**config.mk**
```make
export PLATFORM = ihp-sg13g2
export DESIGN_NAME = pin_entry_requester_flat
export DESIGN_NICKNAME = d
export VERILOG_FILES = /design/src/rtl/pin_entry_requester_if.sv /design/src/rtl/pin_entry_requester.sv /design/src/flat_wrapper.sv
export SDC_FILE = /design/constraint.sdc
export NUM_CORES = 1
export LEC_CHECK = 0
export BUFFER_PORTS_ARGS = -buffer_cell sg13g2_buf_2
export CAP_MARGIN = 20
export CORE_ASPECT_RATIO = 1.25
export CORE_MARGIN = 35
export CORE_UTILIZATION = 33
export CTS_CLUSTER_DIAMETER = 100
export DETAILED_ROUTE_END_ITERATION = 7
export GPL_TIMING_DRIVEN = 0
export SKIP_LAST_GASP = 1
export SLEW_MARGIN = 10
export SYNTH_ARGS = -nofsm -noshare
export SYNTH_HDL_FRONTEND = slang
export SYNTH_SLANG_ARGS = --single-unit
```
**constraint.sdc**
```tcl
create_clock -name clk -period 5.5 [get_ports clk]
set_clock_uncertainty 0.2 [all_clocks]
set_input_delay 0.55 -clock clk [delete_from_list [all_inputs] [get_ports clk]]
set_output_delay 0.55 -clock clk [all_outputs]
set_load 0.005 [all_outputs]
```
**src/rtl/pin_entry_requester_if.sv**
```systemverilog
// Authenticator-side bus between the PIN entry requester and the account authenticator.
// The requester drives the request and its operands; the authenticator answers with a result strobe.
interface pin_entry_requester_if;
    logic        auth_req;
    logic [3:0]  acc_num;
    logic [15:0] pin;
    logic        auth_ack;
    logic        acc_found;
    logic        acc_auth;

    modport master (
        output auth_req, acc_num, pin,
        input  auth_ack, acc_found, acc_auth
    );

    modport slave (
        input  auth_req, acc_num, pin,
        output auth_ack, acc_found, acc_auth
    );
endinterface

```
**src/rtl/pin_entry_requester.sv**
```systemverilog
// Card-session PIN collector: gathers four BCD keypresses into a binary PIN, asks the
// authenticator once per attempt, and tracks retries, timeouts and card lock.
module pin_entry_requester #(
    parameter int unsigned MAX_TRIES     = 3,
    parameter int unsigned ENTRY_TIMEOUT = 1000,
    parameter int unsigned RESP_TIMEOUT  = 16
) (
    input  logic                   clk,
    input  logic                   rst_n,
    input  logic                   card_valid,
    input  logic [3:0]             acc_num_in,
    input  logic                   digit_valid,
    input  logic [3:0]             digit,
    input  logic                   clear_key,
    input  logic                   cancel,
    pin_entry_requester_if.master  auth,
    output logic                   grant,
    output logic                   deny,
    output logic                   card_locked,
    output logic [1:0]             retries_left,
    output logic [2:0]             digit_count,
    output logic                   busy
);

    localparam int ENT_W = (ENTRY_TIMEOUT > 1) ? $clog2(ENTRY_TIMEOUT) : 1;
    localparam int RSP_W = (RESP_TIMEOUT > 1) ? $clog2(RESP_TIMEOUT) : 1;
    localparam logic [ENT_W-1:0] ENT_LAST = ENT_W'(ENTRY_TIMEOUT - 1);
    localparam logic [RSP_W-1:0] RSP_LAST = RSP_W'(RESP_TIMEOUT - 1);
    localparam logic [1:0]       TRIES    = 2'(MAX_TRIES);

    typedef enum logic [2:0] {
        IDLE, COLLECT, REQUEST, WAIT_RESP, GRANTED, LOCKED
    } state_t;

    state_t           state;
    logic [15:0]      pin_acc;
    logic [ENT_W-1:0] idle_cnt;
    logic [RSP_W-1:0] resp_cnt;

    // Most-significant digit first: each new key shifts the decimal value left one place.
    function automatic logic [15:0] pin_shift(input logic [15:0] acc, input logic [3:0] d);
        return (acc * 16'd10) + {12'd0, d};
    endfunction

    assign busy        = (state != IDLE);
    assign card_locked = (state == LOCKED);

    always_ff @(posedge clk or negedge rst_n) begin
        if (!rst_n) begin
            state         <= IDLE;
            auth.auth_req <= 1'b0;
            auth.acc_num  <= 4'd0;
            auth.pin      <= 16'd0;
            grant         <= 1'b0;
            deny          <= 1'b0;
            retries_left  <= 2'd0;
            digit_count   <= 3'd0;
            pin_acc       <= 16'd0;
            idle_cnt      <= '0;
            resp_cnt      <= '0;
        end else begin
            grant         <= 1'b0;
            deny          <= 1'b0;
            auth.auth_req <= 1'b0;
            case (state)
                IDLE: begin
                    if (card_valid) begin
                        auth.acc_num <= acc_num_in;
                        pin_acc      <= 16'd0;
                        digit_count  <= 3'd0;
                        retries_left <= TRIES;
                        idle_cnt     <= '0;
                        state        <= COLLECT;
                    end
                end
                COLLECT: begin
                    if (cancel || !card_valid) begin
                        pin_acc     <= 16'd0;
                        digit_count <= 3'd0;
                        state       <= IDLE;
                    end else if (clear_key) begin
                        pin_acc     <= 16'd0;
                        digit_count <= 3'd0;
                        idle_cnt    <= '0;
                    end else if (digit_count == 3'd4) begin
                        auth.pin      <= pin_acc;
                        auth.auth_req <= 1'b1;
                        state         <= REQUEST;
                    end else if (digit_valid) begin
                        // Any keypress restarts the idle timer, even a non-BCD one.
                        idle_cnt <= '0;
                        if (digit <= 4'd9) begin
                            pin_acc     <= pin_shift(pin_acc, digit);
                            digit_count <= digit_count + 3'd1;
                        end
                    end else if (idle_cnt == ENT_LAST) begin
                        pin_acc     <= 16'd0;
                        digit_count <= 3'd0;
                        state       <= IDLE;
                    end else begin
                        idle_cnt <= idle_cnt + 1'b1;
                    end
                end
                REQUEST: begin
                    if (cancel || !card_valid) begin
                        auth.pin    <= 16'd0;
                        pin_acc     <= 16'd0;
                        digit_count <= 3'd0;
                        state       <= IDLE;
                    end else begin
                        resp_cnt <= '0;
                        state    <= WAIT_RESP;
                    end
                end
                WAIT_RESP: begin
                    // Abort outranks a same-cycle response so no verdict escapes.
                    if (cancel || !card_valid) begin
                        auth.pin    <= 16'd0;
                        pin_acc     <= 16'd0;
                        digit_count <= 3'd0;
                        state       <= IDLE;
                    end else if (auth.auth_ack) begin
                        auth.pin    <= 16'd0;
                        pin_acc     <= 16'd0;
                        digit_count <= 3'd0;
                        idle_cnt    <= '0;
                        if (auth.acc_found && auth.acc_auth) begin
                            grant <= 1'b1;
                            state <= GRANTED;
                        end else if (!auth.acc_found) begin
                            deny  <= 1'b1;
                            state <= LOCKED;
                        end else begin
                            deny         <= 1'b1;
                            retries_left <= retries_left - 2'd1;
                            state        <= (retries_left == 2'd1) ? LOCKED : COLLECT;
                        end
                    end else if (resp_cnt == RSP_LAST) begin
                        deny        <= 1'b1;
                        auth.pin    <= 16'd0;
                        pin_acc     <= 16'd0;
                        digit_count <= 3'd0;
                        idle_cnt    <= '0;
                        state       <= COLLECT;
                    end else begin
                        resp_cnt <= resp_cnt + 1'b1;
                    end
                end
                GRANTED: if (!card_valid) state <= IDLE;
                LOCKED:  if (!card_valid) state <= IDLE;
                default: state <= IDLE;
            endcase
        end
    end

endmodule

```
**src/flat_wrapper.sv**
```systemverilog
// flat-port wrapper written by rule: the top's interface ports become plain ports
module pin_entry_requester_flat 
#(
    parameter int unsigned MAX_TRIES     = 3,
    parameter int unsigned ENTRY_TIMEOUT = 1000,
    parameter int unsigned RESP_TIMEOUT  = 16
)
  (clk, rst_n, card_valid, acc_num_in, digit_valid, digit, clear_key, cancel, grant, deny, card_locked, retries_left, digit_count, busy, auth_auth_req, auth_acc_num, auth_pin, auth_auth_ack, auth_acc_found, auth_acc_auth);
  pin_entry_requester_if auth_i ();
  input  logic clk;
  input  logic rst_n;
  input  logic card_valid;
  input  logic [3:0] acc_num_in;
  input  logic digit_valid;
  input  logic [3:0] digit;
  input  logic clear_key;
  input  logic cancel;
  output logic grant;
  output logic deny;
  output logic card_locked;
  output logic [1:0] retries_left;
  output logic [2:0] digit_count;
  output logic busy;
  output wire logic [$bits(auth_i.auth_req)-1:0] auth_auth_req;
  output wire logic [$bits(auth_i.acc_num)-1:0] auth_acc_num;
  output wire logic [$bits(auth_i.pin)-1:0] auth_pin;
  input wire logic [$bits(auth_i.auth_ack)-1:0] auth_auth_ack;
  input wire logic [$bits(auth_i.acc_found)-1:0] auth_acc_found;
  input wire logic [$bits(auth_i.acc_auth)-1:0] auth_acc_auth;
  assign auth_auth_req = auth_i.auth_req;
  assign auth_acc_num = auth_i.acc_num;
  assign auth_pin = auth_i.pin;
  assign auth_i.auth_ack = auth_auth_ack;
  assign auth_i.acc_found = auth_acc_found;
  assign auth_i.acc_auth = auth_acc_auth;
  pin_entry_requester #(.MAX_TRIES(MAX_TRIES), .ENTRY_TIMEOUT(ENTRY_TIMEOUT), .RESP_TIMEOUT(RESP_TIMEOUT)) u_core (.clk(clk), .rst_n(rst_n), .card_valid(card_valid), .acc_num_in(acc_num_in), .digit_valid(digit_valid), .digit(digit), .clear_key(clear_key), .cancel(cancel), .auth(auth_i), .grant(grant), .deny(deny), .card_locked(card_locked), .retries_left(retries_left), .digit_count(digit_count), .busy(busy));
endmodule
```
==> results.yml, run 1 <==
global_routing:
  grt-ovfl-total: 0
  grt_start_max_net_pins: 17
  grt_pass1_wl_mm: 28.3
  antenna_found_initial: 0
  grt.total_usage: 0.0487
  first_global_vias: 4242
hold_path:
  whs_endpoint: "u_core.auth.pin[4]"
  hp-start: "u_core.auth.pin[4]"
  hold_depth: 2
  hp-class: "reg -> reg"
final_layout:
  fin_util: 0.408
  instances_no_fill: 679
  drive_gt1_frac: 0.130
  layout.nets: 695
  syn_to_final_growth_pct: 19.2
  antenna_cells_inserted: 0
route:
  antenna_left: 0
  wl_per_cell_um: 27.1
  wl_metal3_mm: 7.06
  wl_metal4_mm: 1.28
  drc: 0
  routed_wirelength_mm: 18.4
  first_pass_iters: 5
  wl_metal2_mm: 10.0
  num_vias: 4465
  drt-vias-per-instance: 6.58
  drtIter0Drc: 287
synth:
  avgSynthCellArea_um2: 13.8
  yosys.area.top_type_share: 0.381
  netlist_area_um2: 7850
  ys_seq_elements: 61
  yosysTopAreaCell: "dfrbpq_1"
  ys.warnings.count: 1
  yosysMostFrequentCell: "nand2_1"
  synth_commonest_cells: "nand2_1 (91), o21ai_1 (84), dfrbpq_1 (61)"
  seq_area_frac_synth: 0.381
  yosysUniqueCellTypes: 33
  synth_ff_type: "dfrbpq_1"
  syn_nets: 585
  synth_area_leaders: "dfrbpq_1 (38%), o21ai_1 (9.7%), nand2_1 (8.4%)"
  synth_cells: 568
critical_path:
  cp_common_cell: "nand4_1"
  critPathTopFamily: "simple AND/OR/NAND/NOR gates"
  critPathLaunchType: "flip-flop"
  cp_slowest_stage_delay_ns: 0.28
  cp.arrival_ns: 2.67
  worstPathRequired_ns: 5.46
  r2r_start: "u_core.pin_acc[3]"
  worstPathMaxFanout: 8
  crit_path_top_delay_cell: "nand4_1"
  reg2reg_to: "u_core.pin_acc[15]"
  ff2ff_path_depth: 13
  critical_path_class: "reg -> reg"
  r2r_setup_slack_ns: 2.79
  crit_chain: "buf_8 -> buf_1 -> buf_4 -> buf_1 -> nand4_1 -> a22oi_1 -> xnor2_1 -> nand4_1 -> or2_1 -> nor4_2 -> nand4_1 -> xnor2_1 -> o21ai_1"
  critPathBufInv: 4
  crit_path_end_kind: "flip-flop"
placed_design:
  placed_cells: 659
  dp_hpwl_mm: 14.7
  gp_congestion: 0.492
  port_buffers: 44
floorplanning:
  die_x_um: 208
  io_pins: 47
  dieArea_um2: 50400
  start_util: 0.343
  die_h_um: 242
  rows: 44
  taps: 0
  core-area_um2: 22900
cts:
  cts_buffers: 17
  cts.sinks: 61
  postCtsSetupBuffers: 0
  clkTransAtPathRegs_ns: 0.03
  holdBufCountCts: 0
  cts.path.max_buffers: 2
  cts_root_buf: "buf_8"
  htree_levels: 4
  clk_latency_ns: 0.30
  cts_tree: "done"
  cts-resized-gates: 0
sta:
  hold_violations: 0
  maxSlewViolCount: 0
  slew_headroom: 0.886
  period_needed_ns: 2.71
  finalSetupViolations: 0
  timing.final.crit_share: 0.493
  rsz0062_at_grt: "no"
  worstMarginPinSlew_ns: 0.285
  fmax_mhz: 369
  drv_fanout: 1
  tns_ns: 0
power_and_ir_drop:
  ir_drop_v: 0.00190
  p_leak_nw: 899
  power.density_nw_per_um2: 148
job:
  cap_violations: 0
status:
  status: "finished with violations"
  violations: "fanout limit"
registers in the layout, indices dropped and copies added, names as in the netlist:
name	cells
u_core.grant	1
u_core.state	3
u_core.deny	1
u_core.auth.acc_num	4
u_core.retries_left	2
u_core.auth.auth_req	1
u_core.resp_cnt	4
u_core.digit_count	3
u_core.pin_acc	16
u_core.auth.pin	16
u_core.idle_cnt	10
worst max-delay path by stage:
| stage | startpoint | cells past startpoint | endpoint |
|---|---|---|---|
| 5_1_grt | u_core.pin_acc[3] | 13 | u_core.pin_acc[15] |
| 4_1_cts | u_core.pin_acc[3] | 13 | u_core.pin_acc[15] |
| 2_1_floorplan | digit[1] | 11 | u_core.pin_acc[15] |
| 3_5_place_dp | u_core.pin_acc[3] | 13 | u_core.pin_acc[15] |
| 3_3_place_gp | digit[2] | 11 | u_core.pin_acc[15] |
| 6_report | u_core.pin_acc[3] | 13 | u_core.pin_acc[15] |
routing by layer:
metal | part of all wire | up-vias | GRT usage
Metal4 | 0.070 | 5 | 0.00216
Metal1 | - | 2186 | -
Metal5 | 0.0015 | - | 0
Metal3 | 0.38 | 212 | 0.0679
Metal2 | 0.54 | 2062 | 0.132
layout by cell type, fill, tap and decap left out, types with 2 or more instances in the layout:
cell type	n
nand2_1	91
o21ai_1	84
buf_1	73
dfrbpq_1	61
buf_2	55
nor2_1	41
xnor2_1	34
inv_1	28
a21oi_1	28
nand2b_1	23
nor3_1	19
nand3_1	17
buf_16	16
a22oi_1	12
mux2_1	11
and2_1	11
a21o_1	11
or2_1	8
buf_8	8
nand4_1	7
a221oi_1	7
nand3b_1	6
xor2_1	5
nor2b_1	4
buf_4	4
or3_1	3
and4_1	2
or4_1	2
nor2b_2	2
nor4_1	2
worst register-to-register path, delay by kind of cell, from the launching register on:
| kind | cells | stage delay, ns |
|---|---|---|
| AOI/OAI and AO/OA | 2 | 0.23 |
| xor gates and xnor gates | 2 | 0.30 |
| DFF | 1 | 0.22 |
| buffers and inverters | 4 | 0.62 |
| and+or+nand+nor | 5 | 1.00 |
kinds of logic (layout without fill, tap and decap cells):
| group | after synthesis | count (layout) | share of synthesized area |
|---|---|---|---|
| flip-flops | 61 | 61 | 0.381 |
| AO/OA/AOI/OAI | 143 | 143 | 0.179 |
| buffers and inverters | 73 | 184 | 0.0825 |
| multiplexers | 11 | 11 | 0.0254 |
| XOR/XNOR | 39 | 39 | 0.0721 |
| AND/OR/NAND/NOR | 241 | 241 | 0.261 |
where the power goes:
group | switching (mW) | internal (mW) | total, mW
combinational | 0.0808 | 0.0596 | 0.141
sequential | 0.0108 | 0.633 | 0.644
clock | 0.167 | 0.436 | 0.604
total | 0.259 | 1.13 | 1.39
metrics by stage:
| stage | setup WS, ns | hold slack, ns | instance area (µm²) | power, mW |
|---|---|---|---|---|
| 3_5_place_dp | 2.86 | 0.0757 | 8590 | 0.793 |
| 5_1_grt | 2.57 | 0.0990 | 9360 | 1.44 |
| 2_1_floorplan | 3.34 | 0.0625 | 7850 | 0.727 |
| 4_1_cts | 2.81 | 0.0831 | 9360 | 1.40 |
| 6_report | 2.79 | 0.0818 | 9360 | 1.39 |
| 3_3_place_gp | 3.05 | 0.0725 | 8250 | 0.779 |
final cells by class:
cell class / instances / area [µm²]
clock inverter: 3 / 16.3
fill: 1447 / 13600
timing repair buffer: 91 / 740
inverter: 25 / 136
sequential: 61 / 2990
buffer: 48 / 512
multi-input combinational: 434 / 4220
clock buffer: 17 / 749
Note: power is estimated with default switching activity, not from simulation.
==> inputs of run 2 (changes only) <==
==> constraint.sdc (replaced) <==
create_clock -name clk -period 2.85 [get_ports clk]
set_clock_uncertainty 0.2 [all_clocks]
set_input_delay 0.285 -clock clk [delete_from_list [all_inputs] [get_ports clk]]
set_output_delay 0.285 -clock clk [all_outputs]
set_load 0.005 [all_outputs]
==> run 2 against run 1 <==
Compared with the run above:
- the run still ends with fanout limit unresolved
- via count grew 0.72%
- non-clock buffer count grew 7
- maximum frequency grew 3.7%
- largest power group unchanged
- highest routed layer unchanged
==> results.yml, run 2 (same netlist as run 1, synthesis figures left out) <==
cts:
  clkTransAtPathRegs_ns: 0.03
  htree_levels: 4
  cts_tree: "done"
  cts.path.max_buffers: 2
  cts_buffers: 17
  cts_root_buf: "buf_8"
  cts.sinks: 61
  clk_latency_ns: 0.30
route:
  drc: 0
  drt-vias-per-instance: 6.56
  drtIter0Drc: 320
  wl_metal3_mm: 7.15
  num_vias: 4497
  antenna_left: 0
  first_pass_iters: 4
  routed_wirelength_mm: 18.5
  wl_metal2_mm: 10.2
  wl_per_cell_um: 27.0
  top_layer: "Metal5"
  wl_metal4_mm: 1.16
critical_path:
  crit_path_end_kind: "flip-flop"
  worstPathRequired_ns: 2.81
  critPathLaunchType: "flip-flop"
  crit_chain: "buf_8 -> buf_1 -> buf_4 -> buf_1 -> nand3b_1 -> a22oi_1 -> nand3_1 -> o21ai_1 -> nor2_1 -> xnor2_1 -> nor4_2 -> nand4_1 -> xnor2_1 -> o21ai_1"
  cp.arrival_ns: 2.58
  worstPathMaxFanout: 8
  critical_path_class: "reg -> reg"
  critPathBufInv: 4
  cp_slowest_stage_delay_ns: 0.24
  crit_cells: 14
  crit_path_top_delay_cell: "nor4_2"
  ff2ff_path_depth: 14
  critPathTopFamily: "simple AND/OR/NAND/NOR gates"
sta:
  rsz0062_at_grt: "no"
  worstMarginPinSlew_ns: 0.269
  fmax_mhz: 382
  slew_headroom: 0.893
  tns_ns: 0
  worst_slack_ns: 0.234
  hold_violations: 0
  finalSetupViolations: 0
  maxSlewViolCount: 0
  drv_fanout: 1
  fin_hold_ws_ns: 0.0267
  timing.final.crit_share: 0.918
  period_needed_ns: 2.62
job:
  cap_violations: 0
final_layout:
  layout.nets: 702
  layout_commonest_cell: "nand2_1"
  drive_gt1_frac: 0.128
  antenna_cells_inserted: 0
  layout_common_cells: "nand2_1 (91), o21ai_1 (84), buf_1 (74)"
  reg_top3: "u_core.auth.pin x16, u_core.pin_acc x16, u_core.idle_cnt x10"
  syn_to_final_growth_pct: 20.5
floorplanning:
  start_util: 0.343
  taps: 0
  dieArea_um2: 50400
  die_h_um: 242
  core-area_um2: 22900
  io_pins: 47
  rows: 44
  die_x_um: 208
global_routing:
  first_global_vias: 4265
  grt_start_max_net_pins: 17
  grt_pass1_wl_mm: 28.4
  grt.total_usage: 0.0489
  grt-ovfl-total: 0
  antenna_found_initial: 0
power_and_ir_drop:
  power_mw: 2.69
  power.density_nw_per_um2: 284
  ir_drop_v: 0.00366
  p_leak_nw: 895
hold_path:
  hp-class: "in -> reg"
  hold_depth: 4
status:
  violations: "fanout limit"
  status: "finished with violations"
placed_design:
  dp_hpwl_mm: 14.7
  gp_congestion: 0.492
  port_buffers: 44
  dp_slack_ns: 0.207
[run 2: cell count changes in the layout (fill, tap and decap cells not counted)]
| cell | before | now |
|---|---|---|
| buf_1 | 73 | 74 |
| dlygate4sd3_1 | 0 | 6 |
[run 2: final timing paths]
| check | startpoint | endpoint | slack, ns |
|---|---|---|---|
| hold / removal | digit[0] | u_core.pin_acc[0] | 0.03 |
| hold reg to reg | u_core.auth.pin[4] | u_core.auth.pin[4] | 0.08 |
| min in group asynchronous | rst_n | u_core.resp_cnt[0] | 0.13 |
| setup / recovery | u_core.pin_acc[3] | u_core.pin_acc[15] | 0.23 |
| setup reg to reg | u_core.pin_acc[3] | u_core.pin_acc[15] | 0.23 |
| max in group asynchronous | rst_n | u_core.idle_cnt[2] | 1.72 |
[run 2: power breakdown]
part           switching (mW)  internal, mW  total [mW]
logic                   0.160         0.119       0.278
clock network           0.325         0.842        1.17
registers              0.0207          1.22        1.24
[run 2: per-stage QoR]
stage                      util  cells  instance area, µm²
final                     0.413    686                9460
after global routing      0.413    686                9460
after CTS                 0.413    685                9460
after detailed placement  0.375    659                8590
after global placement    0.360    612                8250
after floorplan               -    568                7850
[run 2: timing repair]
action,4_1_cts,5_1_grt
endpoints found under the hold margin,5,0
hold buffers,6,0
resized for setup,0,0
setup buffers,0,1
setup endpoints to repair,0,1
[run 2: cell type report]
cell class	instances	area, µm²
Clock buffer	17	749
Inverter	25	136
Sequential cell	61	2990
Buffer	48	512
Clock inverter	3	16.3
Fill cell	1437	13400
Timing Repair Buffer	98	846
Multi-Input combinational cell	434	4220
[run 2: tightest hold or removal path: stages]
cell	delay, ns
buf_2	0.06
inv_1	0.03
nor3_1	0.04
a21o_1	0.08
[run 2: layer usage]
layer | vias up | global-route usage
Metal3 | 211 | 0.0679
Metal5 | - | 0
Metal2 | 2078 | 0.132
Metal1 | 2198 | -
Metal4 | 10 | 0.00216
==> inputs of run 3 (changes only) <==
==> constraint.sdc (replaced) <==
create_clock -name clk -period 2.85 [get_ports clk]
set_clock_uncertainty 0.2 [all_clocks]
set_input_delay 0.1425 -clock clk [delete_from_list [all_inputs] [get_ports clk]]
set_output_delay 0.1425 -clock clk [all_outputs]
set_load 0.005 [all_outputs]
==> run 3 against run 2 <==
Compared with the run above:
- the flow still finishes with violations (fanout limit)
- total power grew 0.19%
- largest power group unchanged
- global-route usage is essentially flat
- die area is the same
- first-iteration DRC count grew 4.4%
- clock-buffer cell count is the same
- core utilization grew 0.64 points
- via count is essentially flat
- sequential cell count is the same
- maximum frequency grew 0.21%
==> results.yml, run 3 (same netlist as run 1, synthesis figures left out) <==
route:
  drtIter0Drc: 334
  routed_wirelength_mm: 18.6
  first_pass_iters: 4
  wl_per_cell_um: 26.7
  drc: 0
  drt-vias-per-instance: 6.47
  antenna_left: 0
  num_vias: 4500
floorplanning:
  dieArea_um2: 50400
  core-area_um2: 22900
  die_x_um: 208
  io_pins: 47
  rows: 44
  die_h_um: 242
  taps: 0
  start_util: 0.343
sta:
  worstMarginPinSlew_ns: 0.262
  finalSetupViolations: 0
  drv_fanout: 1
  hold_violations: 0
  timing.final.crit_share: 0.916
  fmax_mhz: 383
  tns_ns: 0
  maxSlewViolCount: 0
  worst_slack_ns: 0.239
  slew_headroom: 0.895
  period_needed_ns: 2.61
  rsz0062_at_grt: "no"
global_routing:
  antenna_found_initial: 0
  grt_start_max_net_pins: 17
  first_global_vias: 4295
  grt_pass1_wl_mm: 28.5
  grt.total_usage: 0.0491
  grt-ovfl-total: 0
critical_path:
  crit_path_end_kind: "flip-flop"
  crit_path_top_delay_cell: "nor4_2"
  cp_slowest_stage_delay_ns: 0.24
  critPathLaunchType: "flip-flop"
  crit_start: "u_core.pin_acc[3]"
  critPathTopFamily: "simple AND/OR/NAND/NOR gates"
  critical_path_class: "reg -> reg"
  crit_chain: "buf_8 -> buf_1 -> buf_4 -> buf_1 -> nand3b_1 -> a22oi_1 -> nand3_1 -> o21ai_1 -> nor2_1 -> xnor2_1 -> nor4_2 -> nand4_1 -> xnor2_1 -> o21ai_1"
  r2r_start: "u_core.pin_acc[3]"
  cp.arrival_ns: 2.57
  worstPathRequired_ns: 2.81
  critPathBufInv: 4
  worstPathMaxFanout: 8
placed_design:
  dp_slack_ns: 0.207
  port_buffers: 44
  gp_congestion: 0.492
  dp_hpwl_mm: 14.7
  placed_cells: 659
final_layout:
  syn_to_final_growth_pct: 22.4
  layout.nets: 711
  drive_gt1_frac: 0.127
  reg_top3: "u_core.auth.pin x16, u_core.pin_acc x16, u_core.idle_cnt x10"
  instances_no_fill: 695
  layout_common_cells: "nand2_1 (91), o21ai_1 (84), buf_1 (74)"
  antenna_cells_inserted: 0
  fin_util: 0.419
  layout_commonest_cell: "nand2_1"
  fillers: 1428
hold_path:
  hp-class: "in -> reg"
  hp-start: "digit[2]"
power_and_ir_drop:
  p_leak_nw: 889
  ir_drop_v: 0.00369
  power.density_nw_per_um2: 280
cts:
  clkTransAtPathRegs_ns: 0.03
  htree_levels: 4
  cts_buffers: 17
  clk_latency_ns: 0.30
  cts_tree: "done"
  cts_root_buf: "buf_8"
  cts.path.max_buffers: 2
  cts.sinks: 61
status:
  violations: "fanout limit"
  status: "finished with violations"
job:
  cap_violations: 0
## run 3: worst min-delay path, stage by stage
cell     delay (ns)
buf_2          0.08
xnor2_1        0.08
xnor2_1        0.08
nor3_1         0.04
a21o_1         0.07
## run 3: final timing paths
kind	endpoint	slack (ns)	cells past startpoint
worst max register to register	u_core.pin_acc[15]	0.24	14
worst min-delay path	u_core.pin_acc[2]	0.03	5
max in group asynchronous	u_core.idle_cnt[2]	1.51	5
worst max-delay path	u_core.pin_acc[15]	0.24	14
worst min register to register	u_core.auth.pin[4]	0.08	2
min in group asynchronous	u_core.resp_cnt[0]	0.34	3
## run 3: cell type report
type | instances | area (µm²) | area share
buffer | 48 | 512 | 0.0532
clock inverter | 3 | 16.3 | 0.00170
inverter | 25 | 136 | 0.0142
multi-input combinational | 434 | 4220 | 0.439
sequential | 61 | 2990 | 0.311
clock buffer | 17 | 749 | 0.0780
timing repair buffer | 107 | 992 | 0.103
## run 3: power by group
| part | switching (mW) | internal [mW] |
|---|---|---|
| logic | 0.159 | 0.125 |
| clock network | 0.325 | 0.842 |
| registers | 0.0209 | 1.22 |
| total | 0.505 | 2.19 |
## run 3: what timing repair did
item	4_1_cts	5_1_grt
hold buffers	15	0
gates resized for setup	0	0
setup buffers	0	1
hold endpoints to repair	18	0
setup endpoints to repair	0	1
## run 3: layer usage
metal   global-route usage  wire length, µm  up-vias
Metal5                   0               19        -
Metal2               0.133            10200     2092
Metal1                   -                -     2220
Metal4             0.00216             1170        4
Metal3              0.0678             7190      184
## run 3: stage by stage
step	total power, mW	hold slack (ns)	cell area, µm²
final	2.69	0.0349	9610
after global routing	2.78	0.0560	9610
after CTS	2.72	0.00962	9600
after detailed placement	1.53	0.0757	8590
after global placement	1.50	0.0725	8250
after floorplan	1.40	0.0363	7850
